`config.mk`:
```
export PLATFORM = ihp-sg13g2
export DESIGN_NAME = relprime_ctrl_seq
export DESIGN_NICKNAME = d
export VERILOG_FILES = /design/src/rtl/relprime_pkg.sv /design/src/rtl/relprime_ctrl_seq_gcd_sub_step.sv /design/src/rtl/relprime_ctrl_seq.sv
export SDC_FILE = /design/constraint.sdc
export NUM_CORES = 1
export LEC_CHECK = 0
export ABC_CLOCK_PERIOD_IN_PS = 1700
export BUFFER_PORTS_ARGS = -buffer_cell sg13g2_buf_2
export CAP_MARGIN = 20
export CORE_MARGIN = 22
export CORE_UTILIZATION = 56
export DETAILED_ROUTE_END_ITERATION = 8
export PLACE_DENSITY = 0.82
export SYNTH_ARGS = -nofsm -noshare
export SYNTH_HDL_FRONTEND = slang
export SYNTH_SLANG_ARGS = --single-unit
```
`constraint.sdc`:
```
create_clock -name CLK -period 1.7 [get_ports CLK]
set_input_delay 0.17 -clock CLK [delete_from_list [all_inputs] [get_ports CLK]]
set_output_delay 0.17 -clock CLK [all_outputs]
set_load 0.02 [all_outputs]
```
`src/rtl/relprime_pkg.sv`:
```
// Shared types for the sequential relatively-prime search controller.
// State encoding and its width are kept here so the FSM and its users agree.
package relprime_pkg;

   localparam int STATE_W = 3;

   typedef enum logic [STATE_W-1:0] {
      IDLE  = 3'd0,
      LOAD  = 3'd1,
      SUB   = 3'd2,
      CHECK = 3'd3,
      DONE  = 3'd4,
      ERR   = 3'd5
   } state_t;

endpackage

```
`src/rtl/relprime_ctrl_seq_gcd_sub_step.sv`:
```
// One subtractive-GCD step: subtract the smaller operand from the larger.
// eq flags that both operands match, i.e. the GCD has been reached.
module gcd_sub_step #(
   parameter int WIDTH = 16
) (
   input  logic [WIDTH-1:0] a0,
   input  logic [WIDTH-1:0] a1,
   output logic [WIDTH-1:0] a0_nxt,
   output logic [WIDTH-1:0] a1_nxt,
   output logic             eq
);

   always_comb begin
      eq     = (a0 == a1);
      a0_nxt = a0;
      a1_nxt = a1;
      if (a0 > a1)
         a0_nxt = a0 - a1;
      else if (a1 > a0)
         a1_nxt = a1 - a0;
   end

endmodule

```
`src/rtl/relprime_ctrl_seq.sv`:
```
// Finds the smallest m >= M_START with gcd(n, m) == 1 via subtractive GCD.
// Optional busy-cycle counter output enabled by RELPRIME_CYCLE_COUNT_EN.
module relprime_ctrl_seq
   import relprime_pkg::*;
#(
   parameter int WIDTH   = 16,
   parameter int M_START = 2
) (
   input  logic             CLK,
   input  logic             RST,
   input  logic             start,
   input  logic [WIDTH-1:0] n_in,
   output logic             busy,
   output logic             done,
   output logic             error,
   output logic [WIDTH-1:0] result
`ifdef RELPRIME_CYCLE_COUNT_EN
   ,
   output logic [31:0]      cycles
`endif
);

   localparam logic [WIDTH-1:0] ONE    = WIDTH'(1);
   localparam logic [WIDTH-1:0] M_INIT = WIDTH'(M_START);

   state_t           state;
   state_t           next_state;
   logic [WIDTH-1:0] n_reg;
   logic [WIDTH-1:0] m_reg;
   logic [WIDTH-1:0] a0;
   logic [WIDTH-1:0] a1;
   logic [WIDTH-1:0] a0_nxt;
   logic [WIDTH-1:0] a1_nxt;
   logic             eq;
   logic             error_q;
   logic [WIDTH-1:0] result_q;

   gcd_sub_step #(.WIDTH(WIDTH)) u_step (
      .a0     (a0),
      .a1     (a1),
      .a0_nxt (a0_nxt),
      .a1_nxt (a1_nxt),
      .eq     (eq)
   );

   always_ff @(posedge CLK) begin
      if (RST) begin
         state    <= IDLE;
         n_reg    <= '0;
         m_reg    <= '0;
         a0       <= '0;
         a1       <= '0;
         error_q  <= 1'b0;
         result_q <= '0;
      end else begin
         state <= next_state;
         unique case (state)
            IDLE: begin
               if (start) begin
                  n_reg   <= n_in;
                  m_reg   <= M_INIT;
                  error_q <= (n_in == '0);
               end
            end
            LOAD: begin
               a0 <= n_reg;
               a1 <= m_reg;
            end
            SUB: begin
               a0 <= a0_nxt;
               a1 <= a1_nxt;
            end
            CHECK: begin
               if (a0 == ONE) begin
                  result_q <= m_reg;
               end else begin
                  m_reg <= m_reg + ONE;
                  // Candidate space exhausted: no coprime m fits in WIDTH bits
                  if (m_reg == '1)
                     error_q <= 1'b1;
               end
            end
            default: ;
         endcase
      end
   end

   always_comb begin
      next_state = state;
      unique case (state)
         IDLE: begin
            if (start)
               next_state = (n_in == '0) ? ERR : LOAD;
         end
         LOAD:  next_state = SUB;
         SUB:   next_state = eq ? CHECK : SUB;
         CHECK: begin
            if (a0 == ONE)
               next_state = DONE;
            else if (m_reg == '1)
               next_state = ERR;
            else
               next_state = LOAD;
         end
         DONE:    next_state = IDLE;
         ERR:     next_state = IDLE;
         default: next_state = IDLE;
      endcase
   end

   always_comb begin
      busy   = (state != IDLE);
      done   = (state == DONE);
      error  = error_q;
      result = result_q;
   end

`ifdef RELPRIME_CYCLE_COUNT_EN
   logic [31:0] cyc_q;

   always_ff @(posedge CLK) begin
      if (RST)
         cyc_q <= '0;
      else if (state == IDLE && start)
         cyc_q <= '0;
      else if (state != IDLE && cyc_q != '1)
         cyc_q <= cyc_q + 32'd1;
   end

   assign cycles = cyc_q;
`endif

endmodule

```
# == Word level (Yosys, flattened, before mapping) ==
# Index checks and enable logic that the tools add are counted.
# classes
add_sub_neg,3
magnitude_cmp,2
n_eq_ne,13
n_mux,18
n_reduce_logical,11
# ops
cell,n
$pmux W16 S2,3
$mux W16,5
$gt A16 B16 Y1,2
$sub A16 B16 Y16,2
$add A16 B1 Y16 const B,1
$eq A16 B1 Y1 const B,1
$eq A16 B16 Y1,1
$eq A16 B16 Y1 const B,1
$logic_not A16 Y1,1
$mux W3,4
$pmux W3 S4,1
$ne A2 B2 Y1 const B,4
$eq A3 B2 Y1 const B,2
$reduce_and A2 Y1,3
$reduce_and A3 Y1,2
$mux W1,4
$ne A2 B1 Y1 const B,2
$reduce_and A4 Y1,1
$reduce_bool A2 Y1,2
$eq A3 B1 Y1 const B,1
$eq A3 B3 Y1 const B,1
$logic_not A3 Y1,1
$reduce_bool A3 Y1,1
$pmux W1 S2,1
# totals
register_bits,84
out_inout_bits,19

# == Depth between registers and ports, before layout ==
# Gate-level depths: netlist (run 1).
# depth
word_depth,4
mapped_depth,14
ltp_nobuf,11

# == By module ==
# A second synthesis (run 1) with hierarchy kept.
# hier_totals
cells_unflattened,776
area_unflattened_um2,11045.9
# modules_own_cells
module,instances,cells_per_inst,area_each_um2,seq_area_each_um2
relprime_ctrl_seq,1,480,7976.0,4115.1
gcd_sub_step,1,296,3069.9,0.0

# == Least setup slack after synthesis (run 1) ==
# Ideal clock, no wire load.
# synth_path
path_type,register -> register
from,register a0[0]
to,register a1[13]
setup_ns,0.119
arrival_time_ns,1.596
required_ns,1.581
slack_ns,-0.015
stages_incl_launch_ff,14
synth_period_minus_slack_ns,1.715
path_cell_list,dfrbpq_1 > buf_8 > nor2b_2 > nand3_1 > a221oi_1 > buf_4 > o21ai_1 > a221oi_1 > o21ai_1 > a21o_2 > nand3_1 > nand3_1 > or4_1 > nand3_1
# synth_between
elab_chain_cells,4
elab_cells_between_ends,9
cone_classes,add/sub: 1; order compare: 2; eq/ne: 2; mux: 3; reduce/logical: 1
# synth_rtl
element,line,text
"start, declared",relprime_ctrl_seq.sv:30,logic [WIDTH-1:0] a0;
"start signal, assigned",relprime_ctrl_seq.sv:66,a0 <= n_reg;
"start signal, assigned",relprime_ctrl_seq.sv:70,a0 <= a0_nxt;
$sub A16 B16 Y16,relprime_ctrl_seq_gcd_sub_step.sv:20,a1_nxt = a1 - a0;
$mux W16,relprime_ctrl_seq_gcd_sub_step.sv:19,else if (a1 > a0)
$mux W16,relprime_ctrl_seq_gcd_sub_step.sv:17,if (a0 > a1)
$pmux W16 S2,relprime_ctrl_seq.sv:57,unique case (state)
"end signal, assigned",relprime_ctrl_seq.sv:67,a1 <= m_reg;
"end signal, assigned",relprime_ctrl_seq.sv:71,a1 <= a1_nxt;
"end, declared",relprime_ctrl_seq.sv:31,logic [WIDTH-1:0] a1;
# Several ways; a longest one is shown, not always the timed one. The select of a mux whose other input is x is not followed.
# A chain may end at the register's enable or synchronous reset.

# == Worst setup path in the final report (run 1) ==
# layout_path
from,register a0[9]
to,register a0[13]
# layout_between
elab_chain_cells,3
elab_cells_between_ends,6
cone_classes,add/sub: 1; order compare: 1; eq/ne: 1; mux: 2; reduce/logical: 1
# layout_rtl
element,line
$sub A16 B16 Y16 or $gt A16 B16 Y1 (tied branches),"relprime_ctrl_seq_gcd_sub_step.sv:18, relprime_ctrl_seq_gcd_sub_step.sv:17"
$mux W16 or $ne A2 B1 Y1 (tied branches),n/a
$pmux W16 S2 or $reduce_and A2 Y1 (tied branches),n/a
# Several ways; a longest one is shown, not always the timed one. The select of a mux whose other input is x is not followed.

==> results of run 1 <==
[metal layers]
layer | GRT usage | wire (um) | vias up
Metal5 | 0 | 22 | -
Metal4 | 0.00426 | 2480 | 4
Metal3 | 0.145 | 10300 | 408
Metal2 | 0.283 | 13400 | 3149
Metal1 | - | - | 3442
[final cells by class]
type / instances / area share
multi-input cells: 636 / 0.433
flip-flops and latches: 84 / 0.288
inverters: 27 / 0.0105
repair buffers: 283 / 0.169
tie cells: 84 / 0.0425
clock buffers: 17 / 0.0522
clock inverters: 12 / 0.00455
[worst reg2reg max path: stages (launching register included)]
cell	delay, ns
dfrbpq_2	0.20
buf_1	0.09
nor2b_2	0.09
a221oi_1	0.14
buf_1	0.13
o21ai_1	0.08
o21ai_1	0.11
buf_1	0.13
buf_1	0.08
nand2_2	0.05
inv_2	0.04
o21ai_1	0.06
a21o_2	0.18
xnor2_1	0.15
and2_1	0.11
or4_1	0.20
[cell usage after synthesis, types with 2 or more instances]
master,instances,area [sq um]
nor2_2,2,21.8
or3_1,2,25.4
nand2_1,112,813
a21oi_2,7,102
nor3_1,35,318
a22oi_1,20,217
and4_1,4,58.1
nor2_1,77,559
xor2_1,11,160
nor2b_1,19,172
dfrbpq_1,84,4120
nor4_1,22,240
buf_1,34,247
nand2b_2,3,43.5
nand2b_1,38,345
buf_2,9,81.6
a21oi_1,101,916
o21ai_1,66,599
xnor2_1,16,232
nor4_2,3,65.3
and2_1,12,109
or4_1,3,43.5
nor2b_2,3,38.1
buf_8,11,259
mux2_1,5,90.7
and3_1,3,38.1
or2_1,14,127
nand4_1,8,87.1
buf_4,15,218
nand3b_1,7,88.9
a21o_1,8,102
a221oi_1,9,131
buf_16,2,90.7
inv_1,26,142
a21o_2,3,43.5
nand3_1,21,191
[cells by family (layout without fill, tap and decap cells)]
group,Yosys count,count (layout)
and+or+nand+nor,390,390
buffers and inverters,99,339
muxes,5,5
other,1,84
AOI/OAI and AO/OA,214,214
xor gates and xnor gates,27,27
DFF,84,84
[timing repair]
action / 4_1_cts / 5_1_grt
hold endpoints to repair: 0 / 0
endpoints found under the setup margin: 32 / 36
pin swaps: 78 / 38
resized for setup: 53 / 18
setup buffers: 32 / 9
[power groups by stage]
stage | registers, mW | clock network (mW) | logic [mW]
2_1_floorplan | 2.92 | 0 | 1.77
3_3_place_gp | 2.94 | 0 | 2.29
3_5_place_dp | 2.95 | 0 | 2.36
4_1_cts | 2.93 | 2.15 | 2.73
5_1_grt | 2.94 | 2.23 | 3.22
6_report | 2.93 | 2.13 | 2.98
[how the worst max path moves through the flow]
stage	slack, ns	end	start
after global routing	-0.35	a0[13]	a0[9]
after CTS	-0.11	a0[5]	a0[9]
after global placement	-0.12	a0[12]	a0[9]
after detailed placement	-0.17	a0[12]	a0[9]
final	-0.24	a0[13]	a0[9]
after floorplan	-0.003	a1[13]	a0[0]
==> flow_summary.json, run 1 <==
{
  "worst_slack_ns": -0.237,
  "synth_seq_cells": 84,
  "gp_congestion": 0.521,
  "grt_pass1_vias": 6450,
  "skew_ns": 0.0119,
  "total_power_mw": 8.05,
  "die_h_um": 185,
  "status": "complete, but fails checks",
  "layout-drive-gt1-share": 0.140,
  "critPathCaptureType": "register",
  "worstRegToRegCells": 15,
  "ios": 38,
  "port_buffers": 37,
  "yosys_most_used_dff": "dfrbpq_1",
  "final_antenna_net_count": 0,
  "dieArea_sq_um": 34400,
  "place_area_sq_um": 12800,
  "n_tap_cell": 0,
  "layout_commonest_cell": "buf_1",
  "slew_headroom": 0.892,
  "min_period_over_period": 1.14,
  "syn_avg_cell_area_sq_um": 13.6,
  "gr-total-overflow": 0,
  "synth.distinct_cells": 41,
  "hold_depth": 3,
  "violations": "fanout limit, setup timing",
  "min-delay-start": "n_in[3]",
  "fin_area_sq_um": 14300,
  "rows": 37,
  "via_per_inst": 6.13,
  "fp.dieW_um": 185,
  "power.switching_mw": 2.39,
  "p_seq_frac": 0.364,
  "wl_per_cell_um": 22.9,
  "grt_pass1_wl_um": 41100,
  "fin_nets": 1152,
  "holdWs_ns": 0.0486,
  "finalNonFillerCells": 1143,
  "arrival_ns": 2.12,
  "path_max_fanout": 4,
  "clock_latency_ns": 0.30,
  "synth_area_sq_um": 11200,
  "crit_required_ns": 1.88,
  "timing.rr.end": "a0[13]",
  "setup_tns_ns": -5.59,
  "cts_tree": "done",
  "via_count": 7003,
  "hold_viol": 0,
  "startpoint_type": "register",
  "grt.total_usage": 0.104,
  "synth_xor_xnor_area_share": 0.0350,
  "crit_buf_inv": 5,
  "min-delay-path-class": "in -> reg",
  "cts.reportedPaths.clkPinSlew_ns": 0.03,
  "core_area_sq_um": 19700,
  "dp_cells": 1077,
  "area_delta_synth_final_pct": 28.2,
  "finalSetupViolations": 32,
  "rrSetupSlack_ns": -0.24,
  "rr_startpoint": "a0[9]",
  "path_delay_family": "compound AO/OA/AOI/OAI gates",
  "synth_warnings": 1,
  "ir_drop_v": 0.0323,
  "hold_buffers": 0,
  "synth-compound-area-share": 0.189,
  "fin_util": 0.727,
  "min_to": "n_reg[3]",
  "slew_violations": 0,
  "pwr-share-clk": 0.265,
  "pwr-share-comb": 0.371,
  "layout_common_cells": "buf_1 (211), nand2_1 (107), a21oi_1 (92)",
  "first_pass_iters": 5,
  "grt_max_degree": 17,
  "synth_simple_gate_area_share": 0.305,
  "syn_inst": 820,
  "multi_input_area_sq_um": 6220,
  "internal_power_mw": 5.66,
  "tightest_slew_ns": 0.272,
  "drt_wl_total_um": 26200,
  "yosys-mux-area-fraction": 0.00811,
  "synth_comb_area_leader": "simple AND/OR/NAND/NOR gates",
  "clock-sinks": 84,
  "max_freq_mhz": 516,
  "cts-root-buf": "buf_8",
  "p_leak_nw": 428,
  "cp_common_cell": "buf_1",
  "power_density_nw_per_um2": 561,
  "drc": 0,
  "ys_seq_area_frac": 0.368,
  "dp_hpwl_um": 18700,
  "antenna_found_initial": 0,
  "cap_viol_max_count": 0,
  "critical_path_class": "reg -> reg",
  "antennaDiodeCount": 0,
  "switching_share": 0.297,
  "cpMaxStageDelayCell": "dfrbpq_2",
  "drv_fanout": 1,
  "numCtsBuffers": 17,
  "num-fill-cells": 911,
  "min_period_ns": 1.94,
  "max_stage_delay_ns": 0.20,
  "rsz0062_at_grt": "yes",
  "dp_slack_ns": -0.166,
  "register_area_sq_um": 4140,
  "worstPathCellList": "buf_1, nor2b_2, a221oi_1, buf_1, o21ai_1, o21ai_1, buf_1, buf_1, nand2_2, inv_2, o21ai_1, a21o_2, xnor2_1, and2_1, or4_1",
  "cp.depth": 15,
  "initial_utilization": 0.567,
  "htreeDepth": 4,
  "cts_buffer_depth": 2,
  "drtIter0Drc": 581
}
Note: power is estimated with default switching activity, not from simulation.
==> inputs of run 2 (changes only) <==
--- a/config.mk
+++ b/config.mk
@@ -11,6 +11,7 @@
 export CORE_MARGIN = 22
 export CORE_UTILIZATION = 56
 export DETAILED_ROUTE_END_ITERATION = 8
+export MAX_ROUTING_LAYER = Metal4
 export PLACE_DENSITY = 0.82
 export SYNTH_ARGS = -nofsm -noshare
 export SYNTH_HDL_FRONTEND = slang
==> flow_summary.json, run 2 (same netlist as run 1, synthesis figures left out) <==
{
  "status": "complete, but fails checks",
  "violations": "fanout limit, setup timing",
  "drv_fanout": 1,
  "layout_commonest_cell": "buf_1",
  "path_max_fanout": 3,
  "finalNonFillerCells": 1144,
  "area_delta_synth_final_pct": 29.2,
  "drc": 0,
  "clock-sinks": 84,
  "layout-drive-gt1-share": 0.144,
  "grt.total_usage": 0.145,
  "p_leak_nw": 426,
  "num-fill-cells": 894,
  "rows": 37,
  "rr_startpoint": "a0[9]",
  "holdWs_ns": 0.0415,
  "die_h_um": 185,
  "initial_utilization": 0.567,
  "via_per_inst": 6.17,
  "cts_tree": "done",
  "hold_viol": 0,
  "tightest_slew_ns": 0.293,
  "gp_congestion": 0.646,
  "htreeDepth": 4,
  "min_period_ns": 1.97,
  "slew_headroom": 0.883,
  "dieArea_sq_um": 34400,
  "grt_pass1_wl_um": 41200,
  "internal_power_mw": 5.75,
  "power_density_nw_per_um2": 565,
  "dp_slack_ns": -0.166,
  "n_tap_cell": 0,
  "cp-startpoint": "a0[9]",
  "cap_viol_max_count": 0,
  "startpoint_type": "register",
  "critical_path_class": "reg -> reg",
  "min_period_over_period": 1.16,
  "ir_drop_v": 0.0172,
  "dp_cells": 1077,
  "min-delay-start": "n_in[3]",
  "slew_violations": 0,
  "arrival_ns": 2.16,
  "antenna_found_initial": 0,
  "switching_share": 0.296,
  "crit_required_ns": 1.89,
  "wl_per_cell_um": 23.4,
  "p_seq_frac": 0.359,
  "min-delay-path-class": "in -> reg",
  "hold_buffers": 0,
  "max_freq_mhz": 507,
  "antennaDiodeCount": 0,
  "layout_common_cells": "buf_1 (211), nand2_1 (107), a21oi_1 (92)",
  "critPathCaptureType": "register",
  "finalSetupViolations": 32,
  "first_pass_iters": 5,
  "rsz0062_at_grt": "yes",
  "drtIter0Drc": 554,
  "drt_wl_total_um": 26800,
  "skew_ns": 0.0170,
  "power.switching_mw": 2.42,
  "grt_max_degree": 17,
  "via_count": 7063,
  "clock_latency_ns": 0.31,
  "dp_hpwl_um": 18700,
  "cts_buffer_depth": 2,
  "fin_util": 0.733,
  "fp.dieW_um": 185,
  "grt_pass1_vias": 6468,
  "fin_nets": 1153,
  "worst_slack_ns": -0.272,
  "numCtsBuffers": 17,
  "cts.reportedPaths.clkPinSlew_ns": 0.03,
  "pwr-share-clk": 0.260,
  "cts-root-buf": "buf_8",
  "gr-total-overflow": 0,
  "port_buffers": 37,
  "pwr-share-comb": 0.381,
  "core_area_sq_um": 19700,
  "final_antenna_net_count": 0,
  "ios": 38
}
[run 2: power by group through the flow]
stage               clock, mW  combinational, mW  sequential, mW
finish                   2.12               3.11            2.93
global route             2.24               3.34            2.94
CTS                      2.15               2.73            2.93
detailed placement          0               2.36            2.95
global placement            0               2.29            2.94
floorplan                   0               1.77            2.92
[run 2: per-layer routing]
layer | wire (um) | vias to the layer above | global-route usage
Metal2 | 13600 | 3191 | 0.284
Metal3 | 10500 | 438 | 0.145
Metal4 | 2660 | 0 | 0.00492
Metal5 | 0 | - | -
Metal1 | - | 3434 | -
[run 2: path summary, 6_finish.rpt]
path | depth (start not counted) | endpoint | slack (ns)
worst max-delay path | 15 | a0[13] | -0.27
worst min-delay path | 3 | n_reg[3] | 0.04
worst max register to register | 15 | a0[13] | -0.27
worst min register to register | 2 | result[10] | 0.30
[run 2: repair_timing]
item,in CTS,in global routing
gates cloned,0,0
pin swaps,78,39
setup endpoints to repair,32,39
setup buffers,32,10
resized for setup,53,27
[run 2: critical path, stage by stage, from the launching register on]
cell and delay (ns):
dfrbpq_2 0.21, nand2b_1 0.09, buf_1 0.08, buf_1 0.07, buf_1 0.07, buf_1 0.08, nand4_1 0.18, buf_1 0.12
buf_1 0.07, nor4_1 0.21, nor2_1 0.10, o21ai_1 0.09, buf_2 0.16, nor4_2 0.05, and2_1 0.08, or4_1 0.20
[run 2: area by class of cell]
type	count	area, sq um	area share
multi-input combinational	636	6240	0.432
timing repair buffer	284	2510	0.173
inverter	27	151	0.0104
clock buffer	17	749	0.0518
clock inverter	12	65.3	0.00452
tie	84	610	0.0422
sequential	84	4140	0.286
[run 2: per-stage QoR]
step                total power [mW]  TNS (ns)  instance area, sq um
floorplan                       4.69  -0.00310                 11800
global placement                5.24     -1.83                 12800
detailed placement              5.31     -3.21                 12800
CTS                             7.80     -1.96                 14200
global route                    8.52     -9.62                 14500
finish                          8.17     -6.06                 14500
==> inputs of run 3 (changes only) <==
--- a/config.mk
+++ b/config.mk
@@ -6,7 +6,7 @@
 export NUM_CORES = 1
 export LEC_CHECK = 0
 export ABC_CLOCK_PERIOD_IN_PS = 1700
-export BUFFER_PORTS_ARGS = -buffer_cell sg13g2_buf_2
+export BUFFER_PORTS_ARGS = -buffer_cell sg13g2_buf_1
 export CAP_MARGIN = 20
 export CORE_MARGIN = 22
 export CORE_UTILIZATION = 56
==> flow_summary.json, run 3 (same netlist as run 1, synthesis figures left out) <==
{
  "status": "complete, but fails checks",
  "violations": "fanout limit, setup timing",
  "fin_nets": 1140,
  "total_power_mw": 7.88,
  "cts_buffer_depth": 2,
  "ios": 38,
  "layout_commonest_cell": "buf_1",
  "dieArea_sq_um": 34400,
  "worst_slack_ns": -0.196,
  "rsz0062_at_grt": "yes",
  "min-delay-path-class": "in -> reg",
  "via_per_inst": 5.96,
  "dp_cells": 1066,
  "initial_utilization": 0.567,
  "tightest_slew_ns": 0.267,
  "drt_wl_total_um": 24800,
  "clock-sinks": 84,
  "critPathCaptureType": "register",
  "crit_required_ns": 1.87,
  "critical_path_class": "reg -> reg",
  "first_pass_iters": 5,
  "p_leak_nw": 438,
  "slew_violations": 0,
  "cap_viol_max_count": 0,
  "place_area_sq_um": 12800,
  "arrival_ns": 2.07,
  "skew_ns": 0.00700,
  "rows": 37,
  "grt.total_usage": 0.134,
  "antennaDiodeCount": 0,
  "min_period_ns": 1.90,
  "hold_buffers": 0,
  "layout-drive-gt1-share": 0.104,
  "die_h_um": 185,
  "n_tap_cell": 0,
  "grt_max_degree": 17,
  "cts.reportedPaths.clkPinSlew_ns": 0.03,
  "power_density_nw_per_um2": 559,
  "antenna_found_initial": 0,
  "cts-root-buf": "buf_8",
  "drtIter0Drc": 564,
  "gr-total-overflow": 0,
  "gp_congestion": 0.651,
  "num-fill-cells": 937,
  "clock_latency_ns": 0.30,
  "drc": 0,
  "final_antenna_net_count": 0,
  "numCtsBuffers": 17,
  "grt_pass1_wl_um": 38500,
  "startpoint_type": "register",
  "layout_common_cells": "buf_1 (240), nand2_1 (111), a21oi_1 (92)",
  "slew_headroom": 0.893,
  "max_freq_mhz": 527,
  "port_buffers": 37,
  "min_period_over_period": 1.12,
  "core_area_sq_um": 19700,
  "finalSetupViolations": 31,
  "fp.dieW_um": 185,
  "via_count": 6742,
  "finalNonFillerCells": 1131,
  "grt_pass1_vias": 6343,
  "drv_fanout": 1,
  "htreeDepth": 4,
  "path_max_fanout": 4,
  "cts_tree": "done",
  "fin_area_sq_um": 14100,
  "area_delta_synth_final_pct": 26.0,
  "dp_hpwl_um": 18400,
  "ir_drop_v": 0.0109,
  "wl_per_cell_um": 21.9,
  "hold_viol": 0
}
-- run 3: cell types whose count changed in the layout (fill, tap and decap cells not counted), moves of 3 or more --
| cell | delta |
|---|---|
| buf_1 | +29 |
| nor3_1 | +3 |
| nand2_1 | +4 |
| buf_2 | -35 |
| buf_8 | -5 |
| nor3_2 | -3 |
| nand2_2 | -4 |
-- run 3: critical path, stage by stage, from the launching register on --
cell,delay [ns]
dfrbpq_2,0.19
nor2b_2,0.13
a21oi_2,0.05
o21ai_1,0.10
buf_2,0.12
a21oi_2,0.06
o21ai_1,0.19
buf_2,0.15
a21oi_2,0.08
o21ai_1,0.14
a21o_2,0.17
xnor2_1,0.12
and2_1,0.10
or4_1,0.19
-- run 3: area by class of cell --
class                   instances  area (sq um)  share of cell area
repair buffers                271          2190               0.155
flip-flops and latches         84          4140               0.293
tie cells                      84           610              0.0432
clock buffers                  17           749              0.0531
multi-input cells             636          6200               0.440
clock inverters                12          65.3             0.00463
inverters                      27           151              0.0107
-- run 3: worst paths after layout --
kind                  start         to  slack, ns  cells past startpoint
setup / recovery      a0[1]     a0[13]      -0.20                     13
hold / removal      n_in[5]   n_reg[5]       0.06                      3
hold reg to reg   result[2]  result[2]       0.30                      2
setup reg to reg      a0[1]     a0[13]      -0.20                     13
-- run 3: routing by layer --
metal   vias up  track usage  wire length, um
Metal4        0      0.00106             1600
Metal3      264        0.142            10200
Metal2     3071        0.257            13000
Metal1     3407            -                -
Metal5        -            -                0
-- run 3: through the flow --
| stage | utilization | hold WS, ns | setup TNS, ns | setup slack, ns |
|---|---|---|---|---|
| floorplan | - | 0.276 | -0.00310 | -0.00310 |
| detailed placement | 0.646 | 0.290 | -2.95 | -0.222 |
| global route | 0.715 | 0.0534 | -6.87 | -0.301 |
| global placement | 0.646 | 0.284 | -1.00 | -0.127 |
| finish | 0.715 | 0.0592 | -3.09 | -0.196 |
| CTS | 0.702 | 0.0488 | -1.48 | -0.130 |
-- run 3: power by group --
| group | internal (mW) | total (mW) | switching, mW |
|---|---|---|---|
| clock network | 1.43 | 2.12 | 0.690 |
| registers | 2.86 | 2.93 | 0.0746 |
| logic | 1.30 | 2.83 | 1.53 |
-- run 3: repair_timing --
action | 4_1_cts | 5_1_grt
setup buffers | 24 | 14
setup endpoints to repair | 32 | 38
pin swaps | 39 | 39
gates resized for setup | 23 | 32
